This run uses the IHP SG13G2 PDK with a modified .lib file. The gates' delay, capacitance and power values were changed, so the results differ from those of the original IHP SG13G2. The other PDK files (.lef, .gds, wire RC) are unchanged.

## config.mk

```make
export PLATFORM = ihp-sg13g2
export DESIGN_NAME = mult_div_unit
export DESIGN_NICKNAME = d
export VERILOG_FILES = /design/src/rtl/mult_div_unit.sv
export SDC_FILE = /design/constraint.sdc
export NUM_CORES = 1
export LEC_CHECK = 0
export BUFFER_PORTS_ARGS = -buffer_cell sg13g2_buf_2
export CORE_MARGIN = 35
export CORE_UTILIZATION = 50
export CTS_CLUSTER_DIAMETER = 30
export DETAILED_ROUTE_END_ITERATION = 7
export LIB_FILES = /design/modified/sg13g2_stdcell_typ_1p20V_25C.lib
export PLACE_DENSITY = 0.83
export SYNTH_ARGS = -nofsm -noshare
export SYNTH_HDL_FRONTEND = slang
export SYNTH_SLANG_ARGS = --single-unit
```

## constraint.sdc

```tcl
create_clock -name clk -period 4.5 [get_ports clk]
set_input_delay 0.45 -clock clk [delete_from_list [all_inputs] [get_ports clk]]
set_output_delay 0.45 -clock clk [all_outputs]
set_load 0.02 [all_outputs]
```

## src/rtl/mult_div_unit.sv

```systemverilog
// Multicycle signed multiply (radix-2 Booth) / divide (restoring) unit writing HI/LO.
// One iteration per clock; results land WIDTH edges after an accepted start.
module mult_div_unit #(
    parameter int unsigned WIDTH = 32
) (
    input  logic             clk,
    input  logic             reset,
    input  logic             start_mult,
    input  logic             start_div,
    input  logic [WIDTH-1:0] op_a,
    input  logic [WIDTH-1:0] op_b,
    output logic             busy,
    output logic             done,
    output logic             div_zero,
    output logic [WIDTH-1:0] hi_out,
    output logic [WIDTH-1:0] lo_out
);

    localparam int unsigned ACC_W = 2 * WIDTH + 1;
    localparam int unsigned CNT_W = $clog2(WIDTH);

    typedef enum logic [1:0] {IDLE, MULT, DIV, DONE} state_t;

    state_t             state_q, state_d;
    logic [CNT_W-1:0]   cnt_q;
    logic               dz_pend_q;
    logic [ACC_W-1:0]   acc_q;
    logic [WIDTH-1:0]   mcand_q;
    logic [WIDTH-1:0]   rem_q;
    logic [WIDTH-1:0]   quo_q;
    logic [WIDTH-1:0]   dmag_q;
    logic               neg_q_q;
    logic               neg_r_q;

    logic               last_iter;
    logic               accept_mult;
    logic               accept_div;
    logic               div_by_zero;

    assign last_iter   = (cnt_q == CNT_W'(WIDTH - 1));
    assign accept_mult = (state_q == IDLE) && !dz_pend_q && start_mult;
    assign accept_div  = (state_q == IDLE) && !dz_pend_q && !start_mult && start_div;
    assign div_by_zero = (op_b == '0);

    // Booth step: add/sub in WIDTH+1 bits so a most-negative multiplicand cannot overflow
    logic [WIDTH:0]     hi_ext;
    logic [WIDTH:0]     mc_ext;
    logic [WIDTH:0]     booth_sum;
    logic [ACC_W-1:0]   acc_next;

    always_comb begin
        hi_ext = {acc_q[ACC_W-1], acc_q[ACC_W-1 -: WIDTH]};
        mc_ext = {mcand_q[WIDTH-1], mcand_q};
        case (acc_q[1:0])
            2'b01:   booth_sum = hi_ext + mc_ext;
            2'b10:   booth_sum = hi_ext - mc_ext;
            default: booth_sum = hi_ext;
        endcase
        acc_next = {booth_sum, acc_q[WIDTH:1]};
    end

    // Restoring divide step on magnitudes, plus sign fixup used on the final edge
    logic [WIDTH:0]     r_shift;
    logic [WIDTH:0]     trial;
    logic [WIDTH-1:0]   rem_next;
    logic [WIDTH-1:0]   quo_next;
    logic [WIDTH-1:0]   quo_fix;
    logic [WIDTH-1:0]   rem_fix;

    always_comb begin
        r_shift  = {rem_q, quo_q[WIDTH-1]};
        trial    = r_shift - {1'b0, dmag_q};
        rem_next = trial[WIDTH] ? r_shift[WIDTH-1:0] : trial[WIDTH-1:0];
        quo_next = {quo_q[WIDTH-2:0], ~trial[WIDTH]};
        quo_fix  = neg_q_q ? (WIDTH'(0) - quo_next) : quo_next;
        rem_fix  = neg_r_q ? (WIDTH'(0) - rem_next) : rem_next;
    end

    function automatic logic [WIDTH-1:0] mag(input logic [WIDTH-1:0] v);
        return v[WIDTH-1] ? (WIDTH'(0) - v) : v;
    endfunction

    // State register
    always_ff @(posedge clk or negedge reset) begin
        if (!reset) state_q <= IDLE;
        else        state_q <= state_d;
    end

    // Next-state logic; a zero-divisor start takes one idle cycle before DONE
    always_comb begin
        state_d = state_q;
        case (state_q)
            IDLE: begin
                if (dz_pend_q)                      state_d = DONE;
                else if (accept_mult)               state_d = MULT;
                else if (accept_div && !div_by_zero) state_d = DIV;
            end
            MULT:    if (last_iter) state_d = DONE;
            DIV:     if (last_iter) state_d = DONE;
            DONE:    state_d = IDLE;
            default: state_d = IDLE;
        endcase
    end

    // Datapath and registered outputs
    always_ff @(posedge clk or negedge reset) begin
        if (!reset) begin
            cnt_q     <= '0;
            dz_pend_q <= 1'b0;
            acc_q     <= '0;
            mcand_q   <= '0;
            rem_q     <= '0;
            quo_q     <= '0;
            dmag_q    <= '0;
            neg_q_q   <= 1'b0;
            neg_r_q   <= 1'b0;
            busy      <= 1'b0;
            done      <= 1'b0;
            div_zero  <= 1'b0;
            hi_out    <= '0;
            lo_out    <= '0;
        end else begin
            busy      <= (state_d == MULT) || (state_d == DIV);
            done      <= (state_d == DONE);
            dz_pend_q <= accept_div && div_by_zero;

            if (accept_mult || accept_div) begin
                cnt_q    <= '0;
                div_zero <= accept_div && div_by_zero;
            end

            if (accept_mult) begin
                acc_q   <= {WIDTH'(0), op_b, 1'b0};
                mcand_q <= op_a;
            end

            if (accept_div) begin
                rem_q   <= '0;
                quo_q   <= mag(op_a);
                dmag_q  <= mag(op_b);
                neg_q_q <= op_a[WIDTH-1] ^ op_b[WIDTH-1];
                neg_r_q <= op_a[WIDTH-1];
            end

            if (state_q == MULT) begin
                acc_q <= acc_next;
                cnt_q <= cnt_q + CNT_W'(1);
                if (last_iter) begin
                    hi_out <= acc_next[ACC_W-1 -: WIDTH];
                    lo_out <= acc_next[WIDTH:1];
                end
            end

            if (state_q == DIV) begin
                rem_q <= rem_next;
                quo_q <= quo_next;
                cnt_q <= cnt_q + CNT_W'(1);
                if (last_iter) begin
                    hi_out <= rem_fix;
                    lo_out <= quo_fix;
                end
            end
        end
    end

endmodule

```

## ihp-sg13g2_excerpts/config.mk

```make
# Excerpt of ihp-sg13g2/config.mk
# The design's config.mk overrides what is set with ?=.
export DONT_USE_CELLS += \
sg13g2_lgcp_1 \
sg13g2_sighold \
sg13g2_slgcp_1 \
sg13g2_dfrbp_2
export CORE_MARGIN ?= 17.5
export PLACE_DENSITY ?= 0.65
export MIN_ROUTING_LAYER    ?= Metal2
export MAX_ROUTING_LAYER    ?= Metal5
```

## ihp-sg13g2_excerpts/tech.lef

```lef
# Excerpt of ihp-sg13g2/lef/sg13g2_tech.lef
LAYER Metal1
  TYPE ROUTING ;
  DIRECTION HORIZONTAL ;
  PITCH 0.42 ;
  WIDTH 0.16 ;
END Metal1
LAYER Metal2
  TYPE ROUTING ;
  DIRECTION VERTICAL ;
  PITCH 0.48 ;
  WIDTH 0.20 ;
END Metal2
LAYER Metal3
  TYPE ROUTING ;
  DIRECTION HORIZONTAL ;
  PITCH 0.42 ;
  WIDTH 0.20 ;
END Metal3
LAYER Metal4
  TYPE ROUTING ;
  DIRECTION VERTICAL ;
  PITCH 0.48 ;
  WIDTH 0.20 ;
END Metal4
LAYER Metal5
  TYPE ROUTING ;
  DIRECTION HORIZONTAL ;
  PITCH 0.42 ;
  WIDTH 0.20 ;
END Metal5
# Excerpt of ihp-sg13g2/lef/sg13g2_stdcell.lef
SITE CoreSite
  CLASS CORE ;
  SIZE 0.48 BY 3.78 ;
END CoreSite
```

## ihp-sg13g2_excerpts/setRC.tcl

```tcl
# Excerpt of ihp-sg13g2/setRC.tcl
# Resistance in kohm and capacitance in pF, per um of wire. Final timing uses extracted values instead.
set_layer_rc -layer Metal2 -resistance 2.53519E-03 -capacitance 1.69121E-04
set_layer_rc -layer Metal3 -resistance 1.54329E-03 -capacitance 1.82832E-04
set_layer_rc -layer Metal4 -resistance 6.31424E-04 -capacitance 1.66454E-04
set_layer_rc -layer Metal5 -resistance 6.84051E-04 -capacitance 8.57431E-05
set_wire_rc -signal -resistance 2.07259E-03 -capacitance 1.73072E-04
set_wire_rc -clock -resistance 2.48603E-03 -capacitance 1.44812E-04
```

## ihp-sg13g2_excerpts/modified/cells.lib

```liberty
/* modified .lib (not the original values) */
/* Excerpt of the modified library that the flow read. It holds, for a selection of cell families,
   the type with the most total area after synthesis of the first run. Some cells of the worst setup
   path after layout of the first run are included. Delay tables are given for some arcs of that
   path, cut to the rows and columns near its slews and loads. Of an arc's conditions, only those
   that set its delay on the path are kept. The other tables are samples, cut to their first index
   points. Everything else is left out. */
/* /design/modified/sg13g2_stdcell_typ_1p20V_25C.lib (modified) */
library (sg13g2_stdcell_typ_1p20V_25C) {
  delay_model : table_lookup;
  capacitive_load_unit (1,pf);
  leakage_power_unit : "1pW";
  time_unit : "1ns";
  voltage_unit : "1V";
  input_threshold_pct_fall : 50;
  input_threshold_pct_rise : 50;
  nom_voltage : 1.2;
  output_threshold_pct_fall : 50;
  output_threshold_pct_rise : 50;
  slew_lower_threshold_pct_fall : 20;
  slew_lower_threshold_pct_rise : 20;
  slew_upper_threshold_pct_fall : 80;
  slew_upper_threshold_pct_rise : 80;
  power_lut_template (POWER_7x7ds1) {
    variable_1 : input_transition_time;
    variable_2 : total_output_net_capacitance;
  }
  lu_table_template (TIMING_DELAY_7x7ds1) {
    variable_1 : input_net_transition;
    variable_2 : total_output_net_capacitance;
  }
  power_lut_template (passive_POWER_7x1ds1) {
    variable_1 : input_transition_time;
  }
  cell (sg13g2_a221oi_1) {
    area : 14.5152;
    pin (Y) {
      direction : "output";
      function : "!((A1*A2)+(B1*B2)+C1)";
      timing () {
        related_pin : "B1";
        timing_sense : negative_unate;
        timing_type : combinational;
        when : "(A1 * !A2 * B2 * !C1)";
        cell_rise (TIMING_DELAY_7x7ds1) {
          index_1 ("0.0966, 0.174, 0.3294");
          index_2 ("0.001, 0.0234");
          values ( \
            "0.168505, 0.449811", \
            "0.195389, 0.485645", \
            "0.234514, 0.555146" \
          );
        }
      }
    }
    pin (A1) {
      direction : "input";
      capacitance : 0.00293688;
    }
    pin (A2) {
      direction : "input";
      capacitance : 0.00297245;
    }
    pin (B1) {
      direction : "input";
      capacitance : 0.00289528;
    }
    pin (B2) {
      direction : "input";
      capacitance : 0.00299038;
    }
    pin (C1) {
      direction : "input";
      capacitance : 0.00282734;
    }
  }
  cell (sg13g2_a22oi_1) {
    area : 10.8486;
    cell_leakage_power : 116.647;
    pin (Y) {
      direction : "output";
      function : "!((A1*A2)+(B1*B2))";
    }
    pin (A1) {
      direction : "input";
      capacitance : 0.00307257;
    }
    pin (A2) {
      direction : "input";
      capacitance : 0.00306473;
    }
    pin (B1) {
      direction : "input";
      capacitance : 0.00300749;
    }
    pin (B2) {
      direction : "input";
      capacitance : 0.00298524;
    }
  }
  cell (sg13g2_and2_1) {
    area : 9.072;
    cell_leakage_power : 93.5748;
    pin (X) {
      direction : "output";
      function : "(A*B)";
      timing () {
        related_pin : "A";
        timing_sense : positive_unate;
        timing_type : combinational;
        cell_rise (TIMING_DELAY_7x7ds1) {
          index_1 ("0.0186, 0.0966");
          index_2 ("0.001, 0.0234, 0.039");
          values ( \
            "0.0649715, 0.13238, 0.175209", \
            "0.0965175, 0.16488, 0.207635" \
          );
        }
      }
    }
    pin (A) {
      direction : "input";
      capacitance : 0.0022883;
    }
    pin (B) {
      direction : "input";
      capacitance : 0.00228251;
    }
  }
  cell (sg13g2_buf_1) {
    area : 7.2576;
    cell_leakage_power : 70.6029;
    pin (X) {
      direction : "output";
      function : "A";
      timing () {
        related_pin : "A";
        timing_sense : positive_unate;
        timing_type : combinational;
        cell_fall (TIMING_DELAY_7x7ds1) {
          index_1 ("0.174, 0.3294");
          index_2 ("0.001, 0.0234");
          values ( \
            "0.129668, 0.201061", \
            "0.163252, 0.239344" \
          );
        }
      }
    }
    pin (A) {
      direction : "input";
      capacitance : 0.002535;
    }
  }
  cell (sg13g2_dfrbpq_1) {
    area : 48.9888;
    cell_leakage_power : 285.889;
    pin (Q) {
      direction : "output";
      function : "IQ";
    }
    pin (CLK) {
      direction : "input";
      capacitance : 0.00265889;
      internal_power () {
        rise_power (passive_POWER_7x1ds1) {
          index_1 ("0.0186, 0.0966");
          values ( \
            "0.00740136, 0.00714254" \
          );
        }
      }
    }
    pin (D) {
      direction : "input";
      capacitance : 0.00136284;
    }
    pin (RESET_B) {
      direction : "input";
      capacitance : 0.00488319;
    }
    ff (IQ,IQN) {
      clear : "RESET_B'";
      clocked_on : "CLK";
      next_state : "D";
    }
  }
  cell (sg13g2_dfrbpq_2) {
    area : 50.8032;
    pin (Q) {
      direction : "output";
      function : "IQ";
      timing () {
        related_pin : "CLK";
        timing_sense : non_unate;
        timing_type : rising_edge;
        cell_rise (TIMING_DELAY_7x7ds1) {
          index_1 ("0.0186, 0.0966");
          index_2 ("0.001, 0.0468");
          values ( \
            "0.217723, 0.311019", \
            "0.266536, 0.359821" \
          );
        }
      }
    }
    pin (CLK) {
      direction : "input";
      capacitance : 0.0026679;
    }
    pin (D) {
      direction : "input";
      capacitance : 0.00136635;
    }
    pin (RESET_B) {
      direction : "input";
      capacitance : 0.00492549;
    }
    ff (IQ,IQN) {
      clear : "RESET_B'";
      clocked_on : "CLK";
      next_state : "D";
    }
  }
  cell (sg13g2_inv_1) {
    area : 5.4432;
    cell_leakage_power : 49.1425;
    pin (Y) {
      direction : "output";
      function : "!(A)";
      timing () {
        related_pin : "A";
        timing_sense : negative_unate;
        timing_type : combinational;
        cell_rise (TIMING_DELAY_7x7ds1) {
          index_1 ("0.0186, 0.0966");
          index_2 ("0.001, 0.0234, 0.039");
          values ( \
            "0.0281736, 0.116309, 0.175548", \
            "0.0545718, 0.174509, 0.236109" \
          );
        }
      }
    }
    pin (A) {
      direction : "input";
      capacitance : 0.00286745;
    }
  }
  cell (sg13g2_mux2_1) {
    area : 18.144;
    cell_leakage_power : 110.853;
    pin (X) {
      direction : "output";
      function : "(!S*A0)+(S*A1)";
      timing () {
        related_pin : "A0";
        timing_sense : positive_unate;
        timing_type : combinational;
        cell_rise (TIMING_DELAY_7x7ds1) {
          index_1 ("0.0186, 0.0966, 0.174");
          index_2 ("0.001, 0.0234");
          values ( \
            "0.0902045, 0.170837", \
            "0.130753, 0.211765", \
            "0.158346, 0.240378" \
          );
        }
      }
    }
    pin (A0) {
      direction : "input";
      capacitance : 0.00266933;
    }
    pin (A1) {
      direction : "input";
      capacitance : 0.00276923;
    }
    pin (S) {
      direction : "input";
      capacitance : 0.0048483;
    }
  }
  cell (sg13g2_nand2_1) {
    area : 7.2576;
    cell_leakage_power : 39.8103;
    pin (Y) {
      direction : "output";
      function : "!(A*B)";
    }
    pin (A) {
      direction : "input";
      capacitance : 0.00354969;
    }
    pin (B) {
      direction : "input";
      capacitance : 0.00366309;
    }
  }
  cell (sg13g2_nand4_1) {
    area : 10.8864;
    pin (Y) {
      direction : "output";
      function : "!(A*B*C*D)";
      timing () {
        related_pin : "A";
        timing_sense : negative_unate;
        timing_type : combinational;
        cell_fall (TIMING_DELAY_7x7ds1) {
          index_1 ("0.0186, 0.0966");
          index_2 ("0.001, 0.0234");
          values ( \
            "0.0554279, 0.229124", \
            "0.0807853, 0.261416" \
          );
        }
      }
    }
    pin (A) {
      direction : "input";
      capacitance : 0.00353137;
    }
    pin (B) {
      direction : "input";
      capacitance : 0.00370272;
    }
    pin (C) {
      direction : "input";
      capacitance : 0.00372576;
    }
    pin (D) {
      direction : "input";
      capacitance : 0.00368919;
    }
  }
  cell (sg13g2_nor2_1) {
    area : 7.2576;
    cell_leakage_power : 45.6079;
    pin (Y) {
      direction : "output";
      function : "!(A+B)";
    }
    pin (A) {
      direction : "input";
      capacitance : 0.00389207;
    }
    pin (B) {
      direction : "input";
      capacitance : 0.0037364;
    }
  }
  cell (sg13g2_nor2b_1) {
    area : 9.072;
    pin (Y) {
      direction : "output";
      function : "!(A+!B_N)";
      timing () {
        related_pin : "A";
        timing_sense : negative_unate;
        timing_type : combinational;
        cell_rise (TIMING_DELAY_7x7ds1) {
          index_1 ("0.174, 0.3294");
          index_2 ("0.001, 0.0234, 0.039");
          values ( \
            "0.0967443, 0.324419, 0.450057", \
            "0.119844, 0.404136, 0.542567" \
          );
        }
      }
    }
    pin (A) {
      direction : "input";
      capacitance : 0.00374205;
    }
    pin (B_N) {
      direction : "input";
      capacitance : 0.00290039;
    }
  }
  cell (sg13g2_o21ai_1) {
    area : 9.072;
    cell_leakage_power : 56.988;
    pin (Y) {
      direction : "output";
      function : "!((A1+A2)*B1)";
      timing () {
        related_pin : "A2";
        timing_sense : negative_unate;
        timing_type : combinational;
        cell_fall (TIMING_DELAY_7x7ds1) {
          index_1 ("0.0186, 0.0966");
          index_2 ("0.0234, 0.039");
          values ( \
            "0.131, 0.193903", \
            "0.165366, 0.229082" \
          );
        }
      }
      internal_power () {
        related_pin : "B1";
        rise_power (POWER_7x7ds1) {
          index_1 ("0.0186, 0.0966, 0.174");
          index_2 ("0.001, 0.0234");
          values ( \
            "0.00203685, 0.00265452", \
            "0.00185239, 0.00237064", \
            "0.00203072, 0.00219666" \
          );
        }
      }
    }
    pin (A1) {
      direction : "input";
      capacitance : 0.00404586;
    }
    pin (A2) {
      direction : "input";
      capacitance : 0.00400872;
    }
    pin (B1) {
      direction : "input";
      capacitance : 0.00385156;
    }
  }
  cell (sg13g2_or3_1) {
    area : 12.7008;
    cell_leakage_power : 52.4269;
    pin (X) {
      direction : "output";
      function : "(A+B+C)";
    }
    pin (A) {
      direction : "input";
      capacitance : 0.00212727;
    }
    pin (B) {
      direction : "input";
      capacitance : 0.00207266;
    }
    pin (C) {
      direction : "input";
      capacitance : 0.00197053;
    }
  }
  cell (sg13g2_or3_2) {
    area : 14.5152;
    pin (X) {
      direction : "output";
      function : "(A+B+C)";
      timing () {
        related_pin : "A";
        timing_sense : positive_unate;
        timing_type : combinational;
        cell_fall (TIMING_DELAY_7x7ds1) {
          index_1 ("0.0966, 0.174");
          index_2 ("0.001, 0.0468");
          values ( \
            "0.250754, 0.368541", \
            "0.276973, 0.395192" \
          );
        }
      }
    }
    pin (A) {
      direction : "input";
      capacitance : 0.00212027;
    }
    pin (B) {
      direction : "input";
      capacitance : 0.00206766;
    }
    pin (C) {
      direction : "input";
      capacitance : 0.0019653;
    }
  }
  cell (sg13g2_xnor2_1) {
    area : 14.5152;
    cell_leakage_power : 87.6452;
    pin (Y) {
      direction : "output";
      function : "!(A^B)";
      timing () {
        related_pin : "B";
        timing_sense : non_unate;
        timing_type : combinational;
        cell_fall (TIMING_DELAY_7x7ds1) {
          index_1 ("0.0966, 0.174");
          index_2 ("0.001, 0.0234");
          values ( \
            "0.0790108, 0.203073", \
            "0.0974878, 0.239478" \
          );
        }
      }
      internal_power () {
        related_pin : "B";
        rise_power (POWER_7x7ds1) {
          index_1 ("0.0186, 0.0966, 0.174");
          index_2 ("0.001, 0.0234");
          values ( \
            "0.00755693, 0.00752552", \
            "0.0072366, 0.00738636", \
            "0.0072419, 0.00739961" \
          );
        }
      }
    }
    pin (A) {
      direction : "input";
      capacitance : 0.00635262;
    }
    pin (B) {
      direction : "input";
      capacitance : 0.00574979;
    }
  }
}
```

# results with the modified .lib
* Word-level counts from Yosys, hierarchy flattened
Cells that the tools add are included.
** Storage, ports and cells
- Output and inout bits :: 67
- Memories :: 0
- Logic and storage cells :: 79
- Bits in latches :: 0
- Bits in read-only memories :: 0
- Memory bits (writable) :: 0
- Register bits :: 270
- Input port bits :: 68
** Operators by class
- Reduce and logical (&&, ||, !) cells :: 17
- Add/sub/neg operators :: 8
- Eq/ne operators :: 9
- Bitwise gates (word level) :: 2
- Muxes and demuxes :: 28
- Magnitude comparators :: 0
- Shift-type cells :: 0
- Div/mod/pow operators :: 0
- Multiply operators :: 0
** Operators by type and width (count)
- $mux W32 :: 17
- $mux W65 :: 2
- $sub A1 B32 Y32 const A :: 4
- $pmux W33 S2 :: 1
- $add A32 B32 Y33 :: 1
- $sub A32 B32 Y33 :: 1
- $sub A33 B32 Y33 :: 1
- $logic_not A32 Y1 :: 1
- $mux W5 :: 3
- $eq A2 B2 Y1 const B :: 5
- $mux W2 :: 4
- $eq A2 B1 Y1 const B :: 3
- $logic_and A1 B1 Y1 :: 6
- $pmux W2 S3 :: 1
- $add A5 B1 Y5 const B :: 1
- $eq A5 B5 Y1 const B :: 1
- $reduce_bool A2 Y1 :: 2
- $logic_not A1 Y1 :: 3
- $reduce_bool A3 Y1 :: 1
- $logic_not A2 Y1 :: 1
- $logic_or A1 B1 Y1 :: 2
- $reduce_or A2 Y1 :: 1
- $not A1 Y1 :: 1
- $xor A1 B1 Y1 :: 1

* Depth between registers and ports, before layout
Gate-level depths: netlist of the first run.
- Word-level depth :: 11
- Mapped depth :: 27
- Gate-level depth less buffers :: 17

* Worst setup path after synthesis of the first run
Ideal clock, no wire load.
- Path kind :: register -> register
- Start point :: reg dmag_q[0]
- End point :: reg hi_out[30]
- Arrival :: 4.370 ns
- Cell stages (with the launch flop) :: 26
- Library setup time :: 0.179 ns
- Path slack :: -0.049 ns
- Cells stage by stage :: dfrbpq_1 -> buf_16 -> nor2b_2 -> o21ai_1 -> a22oi_1 -> buf_4 -> a221oi_1 -> buf_4 -> and3_2 -> buf_8 -> or3_2 -> buf_8 -> a221oi_1 -> buf_8 -> mux2_1 -> nor4_2 -> nand4_1 -> buf_4 -> nor4_2 -> nand2_2 -> or4_1 -> buf_4 -> o21ai_1 -> xnor2_1 -> a221oi_1 -> nand4_1
** On the way
- Cells in the longest elaborated chain, start to end :: 6
** Ends and longest elaborated chain
- from (decl) :: line 31 : logic [WIDTH-1:0] dmag_q;
- from (signal assigned) :: line 140 : dmag_q <= mag(op_b);
- $sub A33 B32 Y33 * :: line 72 : trial = r_shift - {1'b0, dmag_q};
- $mux W32 * :: line 73 : rem_next = trial[WIDTH] ? r_shift[WIDTH-1:0] : trial[WIDTH-1:0];
- $sub A1 B32 Y32 :: line 76 : rem_fix = neg_r_q ? (WIDTH'(0) - rem_next) : rem_next;
- $mux W32 * :: line 76
- $mux W32 * :: line 158 : if (last_iter) begin
- $mux W32 * :: line 154 : if (state_q == DIV) begin
- to (signal assigned) :: line 149 : hi_out <= acc_next[ACC_W-1 -: WIDTH];
- to (signal assigned) :: line 159 : hi_out <= rem_fix;
- to (decl) :: line 15 : output logic [WIDTH-1:0] hi_out,
Every way passes the cells marked *; elsewhere a longest branch is shown, timed or not.
A chain may end at the register's enable or synchronous reset.

* Worst setup path in the final report of the first run
- Start point :: reg dmag_q[12]
- End point :: reg hi_out[30]
Same word-level chain as after synthesis.

* Cells and area after synthesis of the first run, for the excerpt's cell types
** Cells by type
- dfrbpq_1 :: count 270, area 13227.0 um2
- o21ai_1 :: count 394, area 3574.4 um2
- xnor2_1 :: count 166, area 2409.5 um2
- nand2_1 :: count 291, area 2112.0 um2
- buf_1 :: count 280, area 2032.1 um2
- a22oi_1 :: count 132, area 1432.0 um2
- nor2_1 :: count 169, area 1226.5 um2
- a221oi_1 :: count 57, area 827.4 um2
- inv_1 :: count 140, area 762.0 um2
- and2_1 :: count 67, area 607.8 um2
- mux2_1 :: count 31, area 562.5 um2
- or3_1 :: count 30, area 381.0 um2
- nor2b_1 :: count 33, area 299.4 um2
- nand4_1 :: count 23, area 250.4 um2
- or3_2 :: count 1, area 14.5 um2
- other types (29) :: count 795, area 8983.1 um2
- all cells :: count 2879, area 38701.6 um2

* Worst setup path after layout of the first run, arc by arc
Loads are pin plus wire capacitance. Wire resistance can move a delay away from a plain table lookup.
** Launch
- Path kind :: register -> register
- Clock arrival at the launching flip-flop :: 0.4129 ns
** Arcs
- dfrbpq_2 :: timing arc CLK -> Q, edge in and out rise -> rise, wire delay to the input 0.0000 ns, input transition 0.0270 ns, fanout 5, load capacitance 0.0304 pF, arc delay 0.2826 ns
- nand2b_1 :: timing arc A_N -> Y, edge in and out rise -> rise, wire delay to the input 0.0002 ns, input transition 0.0945 ns, fanout 2, load capacitance 0.0129 pF, arc delay 0.1160 ns
- a21oi_2 :: timing arc A2 -> Y, edge in and out rise -> fall, wire delay to the input 0.0001 ns, input transition 0.0663 ns, fanout 1, load capacitance 0.0046 pF, arc delay 0.0909 ns
- a221oi_1 :: timing arc C1 -> Y, edge in and out fall -> rise, wire delay to the input 0.0000 ns, input transition 0.0817 ns, fanout 1, load capacitance 0.0044 pF, arc delay 0.1508 ns
- buf_2 :: timing arc A -> X, edge in and out rise -> rise, wire delay to the input 0.0000 ns, input transition 0.1693 ns, fanout 3, load capacitance 0.0235 pF, arc delay 0.1868 ns
- nor3_1 :: timing arc B -> Y, edge in and out rise -> fall, wire delay to the input 0.0001 ns, input transition 0.0757 ns, fanout 2, load capacitance 0.0132 pF, arc delay 0.1128 ns
- or4_1 :: timing arc D -> X, edge in and out fall -> fall, wire delay to the input 0.0002 ns, input transition 0.1184 ns, fanout 3, load capacitance 0.0145 pF, arc delay 0.2914 ns
- or3_2 :: timing arc A -> X, edge in and out fall -> fall, wire delay to the input 0.0002 ns, input transition 0.1022 ns, fanout 3, load capacitance 0.0128 pF, arc delay 0.2830 ns
- a221oi_1 :: timing arc B2 -> Y, edge in and out fall -> rise, wire delay to the input 0.0001 ns, input transition 0.0716 ns, fanout 1, load capacitance 0.0068 pF, arc delay 0.2464 ns
- buf_2 :: timing arc A -> X, edge in and out rise -> rise, wire delay to the input 0.0001 ns, input transition 0.2081 ns, fanout 4, load capacitance 0.0294 pF, arc delay 0.2100 ns
- buf_1 :: timing arc A -> X, edge in and out rise -> rise, wire delay to the input 0.0007 ns, input transition 0.0905 ns, fanout 1, load capacitance 0.0100 pF, arc delay 0.1313 ns
- o21ai_1 :: timing arc A2 -> Y, edge in and out rise -> fall, wire delay to the input 0.0002 ns, input transition 0.0623 ns, fanout 5, load capacitance 0.0341 pF, arc delay 0.1932 ns
- buf_1 :: timing arc A -> X, edge in and out fall -> fall, wire delay to the input 0.0008 ns, input transition 0.2804 ns, fanout 1, load capacitance 0.0088 pF, arc delay 0.1786 ns
- a221oi_1 :: timing arc A1 -> Y, edge in and out fall -> rise, wire delay to the input 0.0001 ns, input transition 0.0536 ns, fanout 1, load capacitance 0.0058 pF, arc delay 0.2239 ns
- a221oi_1 :: timing arc B2 -> Y, edge in and out rise -> fall, wire delay to the input 0.0001 ns, input transition 0.2078 ns, fanout 1, load capacitance 0.0075 pF, arc delay 0.1952 ns
- nor2b_1 :: timing arc A -> Y, edge in and out fall -> rise, wire delay to the input 0.0001 ns, input transition 0.1749 ns, fanout 1, load capacitance 0.0082 pF, arc delay 0.1697 ns
- buf_2 :: timing arc A -> X, edge in and out rise -> rise, wire delay to the input 0.0001 ns, input transition 0.1449 ns, fanout 2, load capacitance 0.0190 pF, arc delay 0.1682 ns
- nand4_1 :: timing arc A -> Y, edge in and out rise -> fall, wire delay to the input 0.0005 ns, input transition 0.0644 ns, fanout 3, load capacitance 0.0139 pF, arc delay 0.1725 ns
- buf_1 :: timing arc A -> X, edge in and out fall -> fall, wire delay to the input 0.0002 ns, input transition 0.1979 ns, fanout 1, load capacitance 0.0098 pF, arc delay 0.1630 ns
- or4_1 :: timing arc C -> X, edge in and out fall -> fall, wire delay to the input 0.0002 ns, input transition 0.0538 ns, fanout 4, load capacitance 0.0304 pF, arc delay 0.3653 ns
- o21ai_1 :: timing arc A2 -> Y, edge in and out fall -> rise, wire delay to the input 0.0005 ns, input transition 0.1604 ns, fanout 1, load capacitance 0.0066 pF, arc delay 0.1460 ns
- xnor2_1 :: timing arc B -> Y, edge in and out rise -> fall, wire delay to the input 0.0000 ns, input transition 0.1221 ns, fanout 1, load capacitance 0.0061 pF, arc delay 0.1145 ns
- a221oi_1 :: timing arc B1 -> Y, edge in and out fall -> rise, wire delay to the input 0.0001 ns, input transition 0.0995 ns, fanout 1, load capacitance 0.0042 pF, arc delay 0.2098 ns
- nand4_1 :: timing arc B -> Y, edge in and out rise -> fall, wire delay to the input 0.0000 ns, input transition 0.1849 ns, fanout 1, load capacitance 0.0026 pF, arc delay 0.1272 ns
** End of the path
- Arrival :: 4.9467 ns
- Required time :: 4.7348 ns
- Path slack :: -0.2119 ns

# results with the modified .lib
==> summary.md, run 1 <==
| Metric | Value |
|---|---|
| Status | `complete, but fails checks` |
| Violated checks | `fanout limit, setup timing` |
| Sort of element at the end of the critical path | `flop` |
| Worst-skew pair later-pin latency | `430 ps` |
| Min Tclk post-route | `roughly 4700 ps` |
| Via count of the routed design | `24232` |
| Cell area after technology mapping | `38700 um2` |
| TritonCTS clock tree | `done` |
| Post-synthesis share of cell area spent on xor and xnor gates | `under 10%` |
| Worst endpoint data arrival time | `slightly below 5000 ps` |
| Fraction of final layout cells sized beyond drive strength 1 | `about an eighth` |
| Initial Util | `51.2%` |
| Nets | `3275` |
| Total congestion overflow after global routing | `0` |
| Average instance area after synthesis | `13.4 um2` |
| Type of the worst setup path | `reg -> reg` |
| DP Worst Slack | `-351 ps` |
| Share of the core filled with cells in the final layout | `approximately three fifths` |
| Crit Reg-Reg Endpoint | `hi_out[30]$_DFF_PN0_` |
| Worst Path Required | `4730 ps` |
| Count of unique library cells instantiated by Yosys | `between 40 and 50` |
| Num ports | `135` |
| Timing endpoint of the critical path | `hi_out[30]$_DFF_PN0_` |
| First element of the critical path | `dmag_q[12]$_DFFE_PN0P_` |
| Routed wire per std cell | `34.0 um` |
| Highest net fanout along the worst path | `5` |
| # hold bufs at CTS | `0` |
| Clock Tree Root | `buf_16` |
| Net Count, Synth | `a little under 3000` |
| CTS HTree Levels | `4` |
| Leak Pwr | `around 1500 nW` |
| Count of maximum capacitance violations | `0` |
| Total detailed-routing wirelength | `111000 um` |
| Initial antenna violation count | `0` |
| Delay-heaviest family, CP | `simple AND/OR/NAND/NOR gates` |
| Total number of cells along the worst setup path | `23` |
| Maximum number of pins on one net before global-route repair | `17` |
| Height of the chip | `between 300 and 400 um` |
| Taps Inserted | `0` |
| TritonCTS Buffers | `between 80 and 90` |
| Final Worst Setup Slack | `-212 ps` |
| Reg2Reg Setup Slack | `-210 ps` |
| CORE AREA | `~76000 um2` |
| Total iterations of the first detailed-routing run | `5` |
| Synth warn | `1` |
| Slowest CP cell | `or4_1` |
| Share of cell area taken by muxes after synthesis | `around 1.6%` |
| Clock Pin Slew Worst Setup and Hold Paths | `about 30 ps` |
| Area of placed instances | `39300 um2` |
| Finished layout cell area | `about 46000 um2` |
| Post-route ant nets | `0` |
| Overall global routing resource usage | `around 11%` |
| Most Frequent Cell on Critical Path | `a221oi_1` |
| Area fraction in and, or, nand and nor cells after synthesis | `24.1%` |
| Vias in the first global route | `21636` |
| Power density over the cells | `between 300 and 400 nW/um2` |
| Max Clk Rate | `between 0.2 and 0.25 GHz` |
| Combinational family with the most area after synthesis | `simple AND/OR/NAND/NOR gates` |
| Final routed DRC violation total | `0` |
| Launch instance of the worst register-to-register path | `dmag_q[12]$_DFFE_PN0P_` |
| Final sum of negative setup slack | `-1960 ps` |
| N_diodes | `0` |
| Critical path's largest stage delay | `around 370 ps` |
| Skew final | `~16 ps` |
| Setup repair after global routing missed its margin | `true` |
| Number of clock sinks seen by CTS | `270` |
| First-pass GRT wire length | `161000 um` |
| Cells traversed along the worst timing path | `nand2b_1, a21oi_2, a221oi_1, buf_2, nor3_1, or4_1, or3_2, a221oi_1, buf_2, buf_1, o21ai_1, buf_1, a221oi_1, a221oi_1, nor2b_1, buf_2, nand4_1, buf_1, or4_1, o21ai_1, xnor2_1, a221oi_1, nand4_1` |
| Vias per inst | `7.43` |
| Count of final hold-check violations | `0` |
| Actual slew at the worst max-slew pin | `roughly 830 ps` |
| Bufs and invs on worst path | `6` |
| Floorplan die width | `about 350 um` |
| Peak ir drop on the vdd network | `between 10 and 15 mV` |
| #FFs+latches synth | `270` |
| Final worst path period share | `105%` |
| Cells after synthesis | `roughly 2900` |
| Placement Rows | `about 70` |
| Pins over their fanout limit | `1` |
| Number of setup violations in the final report | `18` |
| Crit path launch type | `flop` |
| GPL Wtd Cong | `between 0.5 and 0.6` |
| Compound-gate portion of the synthesized area | `about a fifth` |
| DRC violation total after the first TritonRoute iteration | `2554` |
| Depth of the worst register-to-register path | `23` |
| Total die area | `~120000 um2` |
| P&R area growth vs syn | `17.6%` |
| Number of buffers between clock root and the deepest sink | `3` |
| PortBufs | `roughly 130` |
| Placed wire-length estimate after detailed placement | `81500 um` |
| Number of max-slew violations in the final report | `0` |
| Register area share after synthesis | `between 30% and 40%` |
| Worst min path class | `in -> reg` |
| Remaining max-slew budget at the tightest pin | `roughly two thirds` |
[worst reg2reg max path, stage by stage (launching register included)]
cell      delay, ps
dfrbpq_2        280
nand2b_1        120
a21oi_2          90
a221oi_1        150
buf_2           190
nor3_1          110
or4_1           290
or3_2           280
a221oi_1        250
buf_2           210
buf_1           130
o21ai_1         190
buf_1           180
a221oi_1        220
a221oi_1        200
nor2b_1         170
buf_2           170
nand4_1         170
buf_1           160
or4_1           370
o21ai_1         150
xnor2_1         110
a221oi_1        210
nand4_1         130
[per-stage QoR]
stage / cells / total power [mW] / hold slack, ps
4_1_cts: 3174 / 17.1 / 216
2_1_floorplan: 2879 / 9.79 / 332
3_5_place_dp: 3001 / 11.6 / 354
5_1_grt: 3263 / 18.8 / 214
6_report: 3263 / 18.0 / 264
3_3_place_gp: 3001 / 11.2 / 348
[cell usage after synthesis]
cell type / number / area share [%]
o21ai_1: 394 / 9.2
nand2_1: 291 / 5.5
buf_1: 280 / 5.3
dfrbpq_1: 270 / 34
nor2_1: 169 / 3.2
xnor2_1: 166 / 6.2
a21oi_1: 150 / 3.5
inv_1: 140 / 2.0
a22oi_1: 132 / 3.7
nand3_1: 131 / 3.1
xor2_1: 96 / 3.6
nand2b_1: 72 / 1.7
and2_1: 67 / 1.6
nor3_1: 61 / 1.4
a221oi_1: 57 / 2.1
a21o_1: 42 / 1.4
nor4_1: 41 / 1.2
nor2b_1: 33 / 0.77
buf_4: 32 / 1.2
mux2_1: 31 / 1.5
or3_1: 30 / 0.98
or2_1: 29 / 0.68
buf_2: 23 / 0.54
nand4_1: 23 / 0.65
and3_1: 19 / 0.62
nand3b_1: 19 / 0.62
buf_8: 18 / 1.1
or4_1: 15 / 0.56
nor4_2: 11 / 0.62
and4_1: 9 / 0.34
nor2b_2: 5 / 0.16
inv_2: 3 / 0.056
nand2b_2: 3 / 0.11
nor3_2: 3 / 0.13
and4_2: 2 / 0.084
buf_16: 2 / 0.23
mux2_2: 2 / 0.10
nand2_2: 2 / 0.056
a21oi_2: 1 / 0.038
and3_2: 1 / 0.033
inv_4: 1 / 0.028
nor2_2: 1 / 0.028
or2_2: 1 / 0.028
or3_2: 1 / 0.038
[sequential cells by signal, summed over array words and instances (netlist names), 2 cells and up]
| register | count |
|---|---|
| hi_out | 32 |
| acc_q | 65 |
| cnt_q | 5 |
| state_q | 2 |
| lo_out | 32 |
| quo_q | 32 |
| dmag_q | 32 |
| mcand_q | 32 |
| rem_q | 32 |
[area by class of cell]
type                       count  area [um2]
clock buffer                 109        4680
sequential                   270       13300
inverter                     144         800
clock inverter                37         288
multi-input combinational   2110       21700
fill                        3716       30100
timing repair buffer         593        4740
[report_power, final]
group	internal (mW)	switching, mW	total (mW)
combinational	3.44	5.72	9.15
clock	3.95	1.27	5.23
sequential	2.88	0.740	3.62
total	10.3	7.73	18.0
[cell families after synthesis]
group,after synthesis
buffers and inverters,499
AOI/OAI and AO/OA,776
muxes,33
xor gates and xnor gates,262
and+or+nand+nor,1039
DFF,270
[timing repair]
action                                 CTS  global route
setup endpoints to repair               23            47
endpoints found under the hold margin    0             0
setup buffers                           27            89
gates resized for setup                 11            78
pin swaps                               16            69
[cells in the final DEF, fill, tap and decap left out, drive strengths merged, types with 131 or more instances in the layout]
cell / count
a21oi: 151
xnor2: 166
a22oi: 132
nand2: 293
o21ai: 394
nor2: 170
inv: 181
nand3: 131
buf: 702
dfrbpq: 270
[layer usage]
layer,wire (um),global-route usage (%),vias to the layer above
Metal1,-,-,10744
Metal2,50700,27.5,11349
Metal3,44400,16.0,2098
Metal4,15700,2.14,41
Metal5,184,0,-
[worst min-delay path by stage]
stage	startpoint	depth (start not counted)	endpoint	slack (ps)
6_report	op_a[19]	3	mcand_q[19]$_DFFE_PN0P_	260
5_1_grt	op_a[5]	3	mcand_q[5]$_DFFE_PN0P_	210
4_1_cts	op_a[19]	3	mcand_q[19]$_DFFE_PN0P_	220
3_5_place_dp	rem_q[30]$_DFFE_PN0P_	2	rem_q[30]$_DFFE_PN0P_	350
3_3_place_gp	rem_q[30]$_DFFE_PN0P_	2	rem_q[30]$_DFFE_PN0P_	350
2_1_floorplan	rem_q[28]$_DFFE_PN0P_	2	rem_q[28]$_DFFE_PN0P_	330
Note: power is estimated with default switching activity, not from simulation.
==> run 2: changes to the inputs <==
==> config.mk (replaced) <==
export PLATFORM = ihp-sg13g2
export DESIGN_NAME = mult_div_unit
export DESIGN_NICKNAME = d
export VERILOG_FILES = /design/src/rtl/mult_div_unit.sv
export SDC_FILE = /design/constraint.sdc
export NUM_CORES = 1
export LEC_CHECK = 0
export ABC_AREA = 1
export CORE_MARGIN = 35
export CORE_UTILIZATION = 50
export CTS_CLUSTER_DIAMETER = 30
export DETAILED_ROUTE_END_ITERATION = 7
export DONT_BUFFER_PORTS = 1
export LIB_FILES = /design/modified/sg13g2_stdcell_typ_1p20V_25C.lib
export PLACE_DENSITY = 0.81
export SYNTH_ARGS = -nofsm -noshare
export SYNTH_HDL_FRONTEND = slang
export SYNTH_SLANG_ARGS = --single-unit
==> constraint.sdc (replaced) <==
create_clock -name clk -period 4.5 [get_ports clk]
set_input_delay 0.225 -clock clk [delete_from_list [all_inputs] [get_ports clk]]
set_output_delay 0.225 -clock clk [all_outputs]
set_load 0.02 [all_outputs]
# results with the modified .lib
==> summary.md, run 2 <==
| Metric | Value |
|---|---|
| Max reg flops | `65 (unchanged)` |
| Register area share after synthesis | `38.9% (+4.7 points)` |
| Worst Path Required | `4880 ps (+150 ps)` |
| Average instance area after synthesis | `12.7 um2 (-5.4%)` |
| Post-route ant nets | `0 (unchanged)` |
| Hold Slack | `-101 ps (-365 ps)` |
| GPL Wtd Cong | `0.548 (-2.9%)` |
| Max Clk Rate | `0.185 GHz (-13%)` |
| First-pass GRT wire length | `147000 um (-8.2%)` |
| Routed wire per std cell | `31.9 um (-6.2%)` |
| Via count of the routed design | `22331 (-7.8%)` |
| PortBufs | `0 (-100%)` |
| Highest net fanout along the worst path | `6 (+1)` |
| Initial antenna violation count | `0 (unchanged)` |
| Count of final hold-check violations | `16 (+16)` |
| CORE AREA | `67000 um2 (-11%)` |
| Cell type contributing the most total cell area after synthesis | `dfrbpq_1` |
| Nets | `3347 (+2.2%)` |
| Most frequent cells in the layout | `nand2_1, buf_1, o21ai_1` |
| Maximum number of pins on one net before global-route repair | `271 (+254)` |
| Vias in the first global route | `19638 (-9.2%)` |
| Slowest CP cell | `dfrbpq_2` |
| Clock Pin Slew Worst Setup and Hold Paths | `30 ps (about the same)` |
| Num ports | `135 (unchanged)` |
| Top-area cell type share of the netlist area | `38.9% (+4.7 points)` |
| Fraction of final layout cells sized beyond drive strength 1 | `10.2% (-2.3 points)` |
| Final Worst Setup Slack | `-896 ps (-684 ps)` |
| Total detailed-routing wirelength | `107000 um (-4.0%)` |
| Largest cells by area after synthesis | `dfrbpq_1, nand2_1, o21ai_1` |
| Skew final | `23.5 ps (+7.89 ps)` |
| Number of max-slew violations in the final report | `0 (unchanged)` |
| Initial Util | `50.7% (-0.43 points)` |
| Most frequent cells after synthesis | `nand2_1, o21ai_1, inv_1, dfrbpq_1, nand3_1` |
| Actual slew at the worst max-slew pin | `460 ps (-374 ps)` |
| Total congestion overflow after global routing | `0 (unchanged)` |
| Synth Flop Type | `dfrbpq_1` |
| Critical path's largest stage delay | `280 ps (-90 ps)` |
| Sort of element at the end of the critical path | `flop` |
| Taps Inserted | `0 (unchanged)` |
| Delay-heaviest family, CP | `simple AND/OR/NAND/NOR gates` |
| Count of unique library cells instantiated by Yosys | `33 (-25%)` |
| Setup repair after global routing missed its margin | `true` |
| Placement Rows | `68 (-5.6%)` |
| Count of maximum capacitance violations | `0 (unchanged)` |
| Final routed DRC violation total | `0 (unchanged)` |
| Placed wire-length estimate after detailed placement | `65900 um (-19%)` |
| Status | `complete, but fails checks` |
| Remaining max-slew budget at the tightest pin | `81.7% (+15 points)` |
| Most instantiated library cell after synthesis | `nand2_1` |
| Violated checks | `hold timing, fanout limit, setup timing` |
| Number of buffers between clock root and the deepest sink | `3 (unchanged)` |
| Total iterations of the first detailed-routing run | `6 (+1)` |
| Bufs and invs on worst path | `8 (+2)` |
| Net Count, Synth | `2742 (-7.0%)` |
| Cells after synthesis | `2674 (-7.1%)` |
| Commonest non-fill, non-tap cell in the layout | `nand2_1` |
| TritonCTS Buffers | `97 (+10%)` |
| Synth warn | `1 (unchanged)` |
| Worst min path class | `in -> async` |
| Floorplan die width | `331 um (-5.0%)` |
| Pins over their fanout limit | `1 (unchanged)` |
| Most Frequent Cell on Critical Path | `nand2_2` |
| P&R area growth vs syn | `28.7%` |
| Top register by number of flip-flops | `acc_q` |
| Vias per inst | `6.69 (-10%)` |
| Crit path launch type | `flop` |
| TritonCTS clock tree | `done` |
| Final worst path period share | `120% (+15 points)` |
| Type of the worst setup path | `reg -> reg` |
| Number of clock sinks seen by CTS | `270 (unchanged)` |
| #FFs+latches synth | `270 (unchanged)` |
| Height of the chip | `331 um (-5.0%)` |
| Clock Tree Root | `buf_8` |
| DRC violation total after the first TritonRoute iteration | `2304 (-9.8%)` |
| Total die area | `109000 um2 (-9.8%)` |
| CTS HTree Levels | `4 (unchanged)` |
| Worst endpoint data arrival time | `5780 ps (+830 ps)` |
| Overall global routing resource usage | `11.6% (+0.55 points)` |
| Non-filler instance count after layout | `3340 (+2.4%)` |
| Number of setup violations in the final report | `64 (+46)` |
| Dpl cells | `2808 (-6.4%)` |
| Min Tclk post-route | `5400 ps (+684 ps)` |
| Worst-skew pair later-pin latency | `550 ps (+120 ps)` |
| Cell area after technology mapping | `34000 um2 (-12%)` |
-- run 2: worst register-to-register path, delay by kind of cell, from the launching register on --
family / cells / stage delay, ps
AOI/OAI and AO/OA: 2 / 360
xor gates and xnor gates: 1 / 200
buffers and inverters: 8 / 1000
DFF: 1 / 280
and+or+nand+nor: 38 / 3390
-- run 2: metal layers --
metal   vias to the layer above  track usage (%)  routed length [um]
Metal5                        -                0                 399
Metal4                       65             2.49               17500
Metal3                     2032             16.6               41500
Metal2                    10249             28.9               47200
Metal1                     9985                -                   -
-- run 2: final timing paths --
path / from / to / slack (ps) / depth (start not counted)
min in group clk: op_b[0] / acc_q[1]$_DFFE_PN0P_ / 10 / 4
max: quo_q[31]$_DFFE_PN0P_ / hi_out[18]$_DFF_PN0_ / -900 / 49
min reg2reg: acc_q[0]$_DFFE_PN0P_ / acc_q[0]$_DFFE_PN0P_ / 390 / 2
max reg2reg: quo_q[31]$_DFFE_PN0P_ / hi_out[18]$_DFF_PN0_ / -900 / 49
max in group asynchronous: reset / dz_pend_q$_DFF_PN0_ / 4260 / 0
min: reset / dmag_q[1]$_DFFE_PN0P_ / -100 / 0
-- run 2: per-stage QoR --
step                      TNS (ps)  setup slack (ps)  area (um2)  util, %  hold WS [ps]
after global placement        -950              -188       34800     51.9           345
after floorplan                  0              5.08       34000        -           337
after global routing        -44500             -1070       43700     65.3         0.922
after detailed placement     -4050              -283       34800     51.9           346
after CTS                    -3340              -193       42500     63.5         0.509
final                       -28510              -896       43800     65.3          -101
-- run 2: kinds of logic (layout without fill, tap and decap cells) --
logic type             after synthesis  in the layout  synth area share (%)
multiplexers                         9              9                 0.480
buffers and inverters              470           1133                  9.25
AO/OA/AOI/OAI                      561            561                  15.9
flip-flops                         270            270                  38.9
AND/OR/NAND/NOR                   1207           1207                  28.7
other                                0              3                     0
XOR/XNOR                           157            157                  6.70
-- run 2: what timing repair did --
action	4_1_cts	5_1_grt
hold buffers	78	4
setup buffers	185	185
endpoints found under the hold margin	127	6
resized for setup	26	105
pin swaps	24	107
endpoints found under the setup margin	29	89
-- run 2: area by class of cell --
class                           count  area, um2
Multi-Input combinational cell   1934      17900
Clock buffer                      112       4730
Timing Repair Buffer              660       5750
Antenna cell                        3       16.3
Fill cell                        3062      23200
Inverter                          316       1870
Clock inverter                     45        307
Sequential cell                   270      13200
Power of run 2 is left out: the tool's default activity adds up to more than one toggle a clock period on the data nets, which glitch-free logic cannot reach.
==> run 3: changes to the inputs <==
--- a/config.mk
+++ b/config.mk
@@ -6,13 +6,14 @@
 export NUM_CORES = 1
 export LEC_CHECK = 0
 export ABC_AREA = 1
+export CORE_ASPECT_RATIO = 1.25
 export CORE_MARGIN = 35
 export CORE_UTILIZATION = 50
 export CTS_CLUSTER_DIAMETER = 30
 export DETAILED_ROUTE_END_ITERATION = 7
 export DONT_BUFFER_PORTS = 1
 export LIB_FILES = /design/modified/sg13g2_stdcell_typ_1p20V_25C.lib
-export PLACE_DENSITY = 0.81
+export PLACE_DENSITY = 0.79
 export SYNTH_ARGS = -nofsm -noshare
 export SYNTH_HDL_FRONTEND = slang
 export SYNTH_SLANG_ARGS = --single-unit
==> constraint.sdc (replaced) <==
create_clock -name clk -period 5.85 [get_ports clk]
set_input_delay 0.2925 -clock clk [delete_from_list [all_inputs] [get_ports clk]]
set_output_delay 0.2925 -clock clk [all_outputs]
set_load 0.02 [all_outputs]
# results with the modified .lib
==> summary.md, run 3 (synthesis gave the netlist of run 2 again) <==
| Metric | Value |
|---|---|
| Status | `complete, but fails checks` |
| Share of the core filled with cells in the final layout | `58.8% (-6.6 points)` |
| Hold Slack | `14.0 ps (+115 ps)` |
| Number of clock sinks seen by CTS | `270 (unchanged)` |
| Post-route ant nets | `0 (unchanged)` |
| Total iterations of the first detailed-routing run | `5 (-1)` |
| Type of the worst setup path | `reg -> reg` |
| CORE AREA | `66900 um2 (-0.17%)` |
| Highest net fanout along the worst path | `8 (+2)` |
| Final sum of negative setup slack | `0 ps (+28510 ps)` |
| Critical path's largest stage delay | `290 ps (about the same)` |
| Worst-skew pair later-pin latency | `420 ps (-130 ps)` |
| Skew final | `14.7 ps (-8.80 ps)` |
| Fraction of final layout cells sized beyond drive strength 1 | `7.78% (-2.4 points)` |
| Most frequent cells in the layout | `nand2_1, o21ai_1, inv_1` |
| Total congestion overflow after global routing | `0 (unchanged)` |
| Maximum number of pins on one net before global-route repair | `271 (unchanged)` |
| Clock Tree Root | `buf_16` |
| GPL Wtd Cong | `0.554 (+1.1%)` |
| Layer with the highest usage | `Metal2` |
| Height of the chip | `362 um (+9.3%)` |
| Count of final hold-check violations | `0 (-16)` |
| Most Frequent Cell on Critical Path | `nand2_2` |
| Nets | `2862 (-14%)` |
| Metal2 Track Usage GR | `23.2% (-5.7 points)` |
| Top register by number of flip-flops | `acc_q` |
| Worst Path Required | `6110 ps (+1230 ps)` |
| Final routed DRC violation total | `0 (unchanged)` |
| Total detailed-routing wirelength | `84300 um (-21%)` |
| Setup repair after global routing missed its margin | `false` |
| Number of max-slew violations in the final report | `0 (unchanged)` |
| Global Route Metal3 Usage | `15.9% (-0.67 points)` |
| Placed wire-length estimate after detailed placement | `63500 um (-3.6%)` |
| Placement Rows | `76 (+12%)` |
| Via count of the routed design | `18247 (-18%)` |
| Vias in the first global route | `17090 (-13%)` |
| PortBufs | `0 (unchanged)` |
| Num ports | `135 (unchanged)` |
| Number of buffers between clock root and the deepest sink | `3 (unchanged)` |
| Final worst path period share | `91.8% (-28 points)` |
| TritonCTS Buffers | `88 (-9.3%)` |
| Post-CTS resize count | `0 (-100%)` |
| Max reg flops | `65 (unchanged)` |
| GR Layer Usage Metal4 | `0.511% (-2.0 points)` |
| Worst endpoint data arrival time | `5640 ps (-140 ps)` |
| Number of setup violations in the final report | `0 (-100%)` |
| Violated checks | `fanout limit` |
| Initial Util | `50.8% (+0.088 points)` |
| TritonCTS clock tree | `done` |
| Area occupied by multi-input gates | `17600 um2 (-1.3%)` |
| Sequential cell area | `13200 um2 (about the same)` |
| P&R area growth vs syn | `15.6%` |
| Initial antenna violation count | `0 (unchanged)` |
| Actual slew at the worst max-slew pin | `614 ps (+154 ps)` |
| Total die area | `110000 um2 (+0.21%)` |
| Routed wire per std cell | `29.5 um (-7.7%)` |
| Crit path launch type | `flop` |
| Reg2Reg Setup Slack | `480 ps (+1370 ps)` |
| First-pass GRT wire length | `126000 um (-14%)` |
| CTS HTree Levels | `4 (unchanged)` |
| Slowest CP cell | `dfrbpq_1` |
| Min Tclk post-route | `5370 ps (-23.3 ps)` |
| Count of maximum capacitance violations | `0 (unchanged)` |
| Vias per inst | `6.38 (-4.6%)` |
| Sort of element at the end of the critical path | `flop` |
| Clock Pin Slew Worst Setup and Hold Paths | `30 ps (about the same)` |
| Overall global routing resource usage | `9.72% (-1.9 points)` |
| DRC violation total after the first TritonRoute iteration | `1446 (-37%)` |
| Commonest non-fill, non-tap cell in the layout | `nand2_1` |
| Fillers | `3518 (+15%)` |
| Max Clk Rate | `0.186 GHz (+0.43%)` |
| Pins over their fanout limit | `1 (unchanged)` |
| Taps Inserted | `0 (unchanged)` |
| Floorplan die width | `303 um (-8.3%)` |
| Worst min path class | `in -> reg` |
| Remaining max-slew budget at the tightest pin | `75.5% (-6.1 points)` |
[run 3: path summary, 6_finish.rpt]
check                                 startpoint                      end  cells after the start
min reg2reg                dmag_q[4]$_DFFE_PN0P_    dmag_q[4]$_DFFE_PN0P_                      2
min in group asynchronous                  reset  mcand_q[10]$_DFFE_PN0P_                      0
max in group asynchronous                  reset    acc_q[57]$_DFFE_PN0P_                      0
min                                     op_a[31]  mcand_q[31]$_DFFE_PN0P_                      2
max reg2reg                 rem_q[0]$_DFFE_PN0P_     hi_out[30]$_DFF_PN0_                     52
max                         rem_q[0]$_DFFE_PN0P_     hi_out[30]$_DFF_PN0_                     52
[run 3: stage by stage]
step	instance area (um2)	std cells	setup WS [ps]
2_1_floorplan	34000	2674	1340
3_3_place_gp	33700	2668	723
3_5_place_dp	33700	2668	548
4_1_cts	39200	2845	482
5_1_grt	39300	2853	14.4
6_report	39300	2861	477
[run 3: timing repair]
item	in CTS	in global routing
hold buffers	28	1
endpoints found under the hold margin	28	1
endpoints found under the setup margin	0	8
setup buffers	0	7
[run 3: layer usage]
layer	wire, um	up-vias
Metal1	-	9010
Metal2	40100	8419
Metal3	38800	801
Metal4	5350	17
Metal5	144	-
[run 3: worst max-delay path: cells and delay by family (launching register included)]
kind                   cells  cell delay (ps)
AO/OA/AOI/OAI              1              160
buffers and inverters      6              770
AND/OR/NAND/NOR           45             4030
flip-flops                 1              290
[run 3: cell type report]
| type | instances | area share, % |
|---|---|---|
| multi-input cells | 1934 | 44.8 |
| repair buffers | 184 | 4.11 |
| clock buffers | 109 | 11.9 |
| inverters | 316 | 4.58 |
| clock inverters | 40 | 0.780 |
| diodes | 8 | 0.111 |
| flip-flops and latches | 270 | 33.7 |
Power of run 3 is left out for the same reason.
